## config.mk

```make
export PLATFORM = ihp-sg13g2
export DESIGN_NAME = mdu
export DESIGN_NICKNAME = d
export VERILOG_FILES = /design/src/rtl/mdu_pkg.sv /design/src/rtl/mdu_div.sv /design/src/rtl/mdu.sv
export SDC_FILE = /design/constraint.sdc
export NUM_CORES = 2
export LEC_CHECK = 0
export BUFFER_PORTS_ARGS = -buffer_cell sg13g2_buf_2
export CORE_MARGIN = 20
export CORE_UTILIZATION = 61
export DETAILED_ROUTE_END_ITERATION = 10
export PLACE_DENSITY = 0.75
export SLEW_MARGIN = 20
export SYNTH_ARGS = -nofsm -noshare
export SYNTH_HDL_FRONTEND = slang
export SYNTH_HIERARCHICAL = 1
export SYNTH_SLANG_ARGS = --single-unit
```

## constraint.sdc

```tcl
create_clock -name clk -period 10.6 [get_ports clk]
set_clock_uncertainty 0.2 [all_clocks]
set_input_delay 1.06 -clock clk [delete_from_list [all_inputs] [get_ports clk]]
set_output_delay 1.06 -clock clk [all_outputs]
set_load 0.01 [all_outputs]
```

## src/rtl/mdu_pkg.sv

```systemverilog
// Shared encodings and defaults for the multiply/divide unit.
// Division support is compiled in only when MDU_DIV_EN is defined.
package mdu_pkg;

  localparam logic [2:0] MDU_NONE  = 3'd0;
  localparam logic [2:0] MDU_MULT  = 3'd1;
  localparam logic [2:0] MDU_MULTU = 3'd2;
  localparam logic [2:0] MDU_DIV   = 3'd3;
  localparam logic [2:0] MDU_DIVU  = 3'd4;
  localparam logic [2:0] MDU_MTHI  = 3'd5;
  localparam logic [2:0] MDU_MTLO  = 3'd6;

  localparam int MULT_LAT_DEF = 5;
  localparam int DIV_LAT_DEF  = 10;

  typedef enum logic {
    IDLE = 1'b0,
    RUN  = 1'b1
  } state_t;

endpackage

```

## src/rtl/mdu_div.sv

```systemverilog
// Combinational 32-bit signed/unsigned divider for the MDU.
// Handles divide-by-zero and the signed overflow case explicitly.
module mdu_div
  import mdu_pkg::*;
(
  input  logic [31:0] a,
  input  logic [31:0] b,
  input  logic        sgn,
  output logic [31:0] q,
  output logic [31:0] r,
  output logic        dz
);

  logic [31:0] ma, mb, uq, ur;
  logic        neg_q, neg_r;

  always_comb begin
    neg_q = sgn & (a[31] ^ b[31]);
    neg_r = sgn & a[31];
    ma    = (sgn & a[31]) ? -a : a;
    mb    = (sgn & b[31]) ? -b : b;
    dz    = (b == 32'd0);
    uq    = '0;
    ur    = '0;
    q     = '0;
    r     = '0;
    if (dz) begin
      q = '0;
      r = '0;
    end else if (sgn && a == 32'h8000_0000 && b == 32'hFFFF_FFFF) begin
      q = 32'h8000_0000;
      r = '0;
    end else begin
      // magnitude divide, then restore signs: truncation toward zero
      uq = ma / mb;
      ur = ma % mb;
      q  = neg_q ? -uq : uq;
      r  = neg_r ? -ur : ur;
    end
  end

endmodule

```

## src/rtl/mdu.sv

```systemverilog
// Execute-stage multiply/divide unit with architectural HI/LO.
// Define MDU_DIV_EN to build div/divu; otherwise they act as no-ops.
module mdu
  import mdu_pkg::*;
#(
  parameter int MULT_LAT = MULT_LAT_DEF,
  parameter int DIV_LAT  = DIV_LAT_DEF
) (
  input  logic        clk,
  input  logic        reset,
  input  logic        start,
  input  logic [2:0]  op,
  input  logic [31:0] A,
  input  logic [31:0] B,
  output logic        busy,
  output logic [31:0] hi,
  output logic [31:0] lo
);

  localparam int MAX_LAT = (MULT_LAT > DIV_LAT) ? MULT_LAT : DIV_LAT;
  localparam int CW =
    ($clog2(MAX_LAT + 1) > 4) ? $clog2(MAX_LAT + 1) : 4;

  state_t        state;
  logic [CW-1:0] cnt;
  logic [31:0]   hi_t, lo_t;
  logic          upd;
  logic          sx;
  logic [63:0]   prod;

  // low 64 bits of the extended product equal the signed product
  always_comb begin
    sx   = (op == MDU_MULT);
    prod = {{32{sx & A[31]}}, A} * {{32{sx & B[31]}}, B};
  end

`ifdef MDU_DIV_EN
  logic [31:0] quo, rem;
  logic        dz;

  mdu_div u_div (
    .a   (A),
    .b   (B),
    .sgn (op == MDU_DIV),
    .q   (quo),
    .r   (rem),
    .dz  (dz)
  );
`endif

  always_ff @(posedge clk or negedge reset) begin
    if (!reset) begin
      state <= IDLE;
      busy  <= 1'b0;
      cnt   <= '0;
      hi    <= '0;
      lo    <= '0;
      hi_t  <= '0;
      lo_t  <= '0;
      upd   <= 1'b0;
    end else begin
      case (state)
        IDLE: begin
          if (start) begin
            case (op)
              MDU_MULT, MDU_MULTU: begin
                hi_t  <= prod[63:32];
                lo_t  <= prod[31:0];
                upd   <= 1'b1;
                cnt   <= CW'(MULT_LAT);
                state <= RUN;
                busy  <= 1'b1;
              end
`ifdef MDU_DIV_EN
              MDU_DIV, MDU_DIVU: begin
                hi_t  <= rem;
                lo_t  <= quo;
                upd   <= ~dz;
                cnt   <= CW'(DIV_LAT);
                state <= RUN;
                busy  <= 1'b1;
              end
`endif
              MDU_MTHI: hi <= A;
              MDU_MTLO: lo <= A;
              default: ;
            endcase
          end
        end
        RUN: begin
          cnt <= cnt - 1'b1;
          if (cnt == CW'(1)) begin
            if (upd) begin
              hi <= hi_t;
              lo <= lo_t;
            end
            state <= IDLE;
            busy  <= 1'b0;
          end
        end
        default: begin
          state <= IDLE;
          busy  <= 1'b0;
        end
      endcase
    end
  end

endmodule
```

# Yosys cells after proc, flatten, opt, wreduce, memory -nomap -nowiden
# Index checks and enable logic that the tools add are counted.
[op_classes] reduce_logical=6 n_bitwise=3 eq_ne=11 mux=21 multipliers=1 n_addsub=1
[op_table] op="$mux 32" count=8
[op_table] op="$pmux 32 s2" count=2
[op_table] op="$mul 33x33->64" count=1
[op_table] op="$ne 2x1->1 const B" count=5
[op_table] op="$mux 4" count=2
[op_table] op="$pmux 4 s2" count=1
[op_table] op="$reduce_and 4->1" count=2
[op_table] op="$eq 3x3->1 const B" count=2
[op_table] op="$mux 1" count=6
[op_table] op="$reduce_and 3->1" count=2
[op_table] op="$eq 4x1->1 const B" count=1
[op_table] op="$pmux 1 s2" count=2
[op_table] op="$sub 4x1->4 const B" count=1
[op_table] op="$eq 3x1->1 const B" count=1
[op_table] op="$eq 3x2->1 const B" count=1
[op_table] op="$and 1x1->1" count=2
[op_table] op="$ne 2x2->1 const B" count=1
[op_table] op="$reduce_and 2->1" count=1
[op_table] op="$reduce_or 2->1" count=1
[op_table] op="$not 1->1" count=1
[word_totals] regBits=135 wordCells=51 output_inout_bits=65 input_bits=70

# Longest topological paths before layout
[depth] depth_word=5 mapped_depth=53 ltp_nobuf=39

# Worst setup path before layout
# OpenSTA, ideal clock, no wires.
[synth_timing] path_kind="input port to flip-flop" startpoint="input port A[5]" endpoint="register hi_t[31]" path_buffers=8 slack_ns=4.119 t_arrival_ns=6.154 path_stages=47 required_ns=10.273 setup_time_ns=0.127 cell_sequence="buf_16 nand2_1 xnor2_1 xnor2_1 xnor2_1 mux2_1 buf_4 o21ai_1 a22oi_1 buf_1 or3_1 buf_1 and3_1 buf_2 nor2_2 xor2_1 xnor2_1 xnor2_1 (+11 left out) o21ai_1 a22oi_1 o21ai_1 a22oi_1 o21ai_1 buf_2 and4_1 o21ai_1 o21ai_1 a21oi_2 o21ai_1 a21oi_1 o21ai_1 nand3_1 a22oi_1 o21ai_1 xnor2_1 o21ai_1"
[synth_via] elab_chain_cells=1
[synth_rtl] element="from (decl)" line="mdu.sv:13" rtl="input logic [31:0] A,"
[synth_rtl] element="$mul 33x33->64" line="mdu.sv:34" rtl="prod = {{32{sx & A[31]}}, A} * {{32{sx & B[31]}}, B};"
[synth_rtl] element="to (signal assigned)" line="mdu.sv:67" rtl="hi_t <= prod[63:32];"
[synth_rtl] element="to (decl)" line="mdu.sv:26" rtl="logic [31:0] hi_t, lo_t;"
# Every way passes these cells.
# A chain may end at the register's enable or synchronous reset.

# Worst setup path in the final report
[layout_timing] startpoint="input port B[9]" endpoint="register hi_t[31]"
[layout_via] elab_chain_cells=1
[layout_rtl] element="from (decl)" line="mdu.sv:14" rtl="input logic [31:0] B,"
[layout_rtl] element="$mul 33x33->64" line="mdu.sv:34"
# Every way passes these cells.

==> results.sh <==
export IMPL_synth_seq_cells=135
export IMPL_via_per_inst=6.64
export IMPL_antenna_diode_count=0
export IMPL_antenna_found_initial=1
export IMPL_crit_required_ns=10.55
export IMPL_clock_latency_ns=0.28
export IMPL_startpoint_type="input pin"
export IMPL_fmax_mhz=119
export IMPL_maxCapViolCount=0
export IMPL_cts_tree="built"
export IMPL_yosysWarnings=3
export IMPL_whs_ns=0.0799
export IMPL_io_pins=135
export IMPL_yosysTopAreaCell="xnor2_1"
export IMPL_num_tap_cells=0
export IMPL_drtAntennaViolNets=0
export IMPL_cts_buffer_depth=3
export IMPL_layout_min_cycle_time_ns=8.38
export IMPL_crit_type="in2reg"
export IMPL_initial_core_util_pct=61.9
export IMPL_syn_to_final_growth_pct=-4.50
export IMPL_hold_path_class="reg2reg"
export IMPL_crit_path_end_kind="flop"
export IMPL_drtIter0Drc=4423
export IMPL_synthDistinctLibCells=39
export IMPL_ys_top_cells_by_area="xnor2_1 (23%), nand2_1 (12%), o21ai_1 (9.1%)"
export IMPL_setup_viol=0
export IMPL_grt_pass1_vias=59114
export IMPL_place_hpwl_mm=213
export IMPL_drt_first_pass_iters=5
export IMPL_drive_gt1_share_pct=2.24
export IMPL_synth_area_um2=110000
export IMPL_coreArea_um2=178000
export IMPL_post_cts_setup_buffers=0
export IMPL_violations="fanout limit"
export IMPL_cp_arrival_ns=8.33
export IMPL_final_nets=9866
export IMPL_syn_avg_cell_area_um2=10.9
export IMPL_slew_limit_headroom_pct=76.4
export IMPL_wire_per_inst_um=25.2
export IMPL_final_common_cell="nand2_1"
export IMPL_dieArea_um2=217000
export IMPL_grt_usage_pct=14.1
export IMPL_port_buffers=134
export IMPL_cpMostUsedCell="o21ai_1"
export IMPL_gp_congestion=0.504
export IMPL_tightest_slew_ns=0.591
export IMPL_synth_top_flop_cell="dfrbpq_1"
export IMPL_grt_max_degree=17
export IMPL_post_cts_resized=0
export IMPL_finalHoldViolCount=0
export IMPL_cts_sinks=135
export IMPL_status="finished with violations"
export IMPL_die_w_um=466
export IMPL_clk_pin_slew_ns=0.02
export IMPL_synth_nets=10236
export IMPL_wl_mm=247
export IMPL_dr_total_vias=65107
export IMPL_cts_htree_levels=5
export IMPL_chipHeight_um=466
export IMPL_drv_fanout=1
export IMPL_netlist_area_leader_share_pct=22.6
export IMPL_rsz0062_at_grt="no"
export IMPL_slowest_delay_ns=0.26
export IMPL_drc=0
export IMPL_fin_setup_tns_ns=0
export IMPL_overflow=0
export IMPL_hold_buffers=0
export IMPL_fill_cells=10444
export IMPL_grt_pass1_wl_mm=384
export IMPL_syn_inst=10166
export IMPL_cts_root_buf="buf_16"
export IMPL_num_rows=111
export IMPL_mostFrequentLayoutCells="nand2_1 (1786), xnor2_1 (1721), o21ai_1 (1103)"
export IMPL_tritoncts_num_buffers=49
export IMPL_cp_slowest_cell="o21ai_1"
export IMPL_post_route_period_util_pct=79.0
export IMPL_slew_viol_final=0
export IMPL_path_max_fanout=8
export IMPL_synth_seq_area_share_pct=5.99
==> final cells by class <==
cell class	count	area (um2)	area share (%)
repair buffers	816	6170	5.84
clock inverters	7	38.1	0.0361
multi-input cells	8569	89200	84.6
flip-flops and latches	135	6610	6.27
inverters	225	1230	1.16
clock buffers	49	2220	2.11
==> sequential cells by signal, indices dropped and copies added, names as in the netlist <==
register	flops
upd	1
lo_t	32
state	1
busy	1
hi	32
cnt	4
hi_t	32
lo	32
==> final timing paths <==
path / startpoint / depth (start not counted) / endpoint / slack (ns)
min reg2reg: lo[4] / 2 / lo[4] / 0.08
max reg2reg: state / 10 / lo[8] / 8.35
max in group asynchronous: reset / 6 / hi[3] / 8.14
min in group asynchronous: reset / 1 / lo[17] / 0.82
max: B[9] / 49 / hi_t[31] / 2.22
min: lo[4] / 2 / lo[4] / 0.08
==> per-stage QoR <==
stage                     util [%]  worst slack, ns  instances  area (um2)
after global routing          59.1             1.58       9801      106000
after detailed placement      57.9             2.20       9745      103000
final                         59.1             2.22       9801      106000
after CTS                     59.1             2.46       9801      106000
after global placement        57.9             2.43       9745      103000
after floorplan                  -             4.12      10166      110000
==> Yosys cell counts, types with 86 or more instances <==
master	instances
xnor2_1	1721
inv_1	223
nand2b_1	131
buf_1	724
dfrbpq_1	135
and3_1	86
and2_1	271
nor2_1	604
buf_8	153
nand4_1	231
nand3_1	159
a21oi_1	633
nor3_1	150
buf_4	154
nor2b_1	143
or2_1	221
xor2_1	514
buf_2	194
a22oi_1	247
a21o_1	270
nand2_1	1786
o21ai_1	1103
==> critical path, delay by kind of cell <==
kind	cells	cell delay, ns
buffers and inverters	10	1.79
XOR/XNOR	5	0.86
AO/OA/AOI/OAI	27	3.56
AND/OR/NAND/NOR	7	1.06
==> routing by layer <==
metal	vias up	wire length [um]	global-route usage, %
Metal1	32477	-	-
Metal2	29524	124000	36.3
Metal3	3071	101000	20.9
Metal4	35	21400	0.879
Metal5	-	250	0
==> cell families after synthesis <==
| family | share of synthesized area [%] |
|---|---|
| buffers and inverters | 13.2 |
| AND/OR/NAND/NOR | 29.9 |
| flip-flops | 5.99 |
| AO/OA/AOI/OAI | 20.8 |
| XOR/XNOR | 29.4 |
| multiplexers | 0.706 |
Power is left out: the tool's default activity adds up to more than one toggle a clock period on the data nets, which glitch-free logic cannot reach.
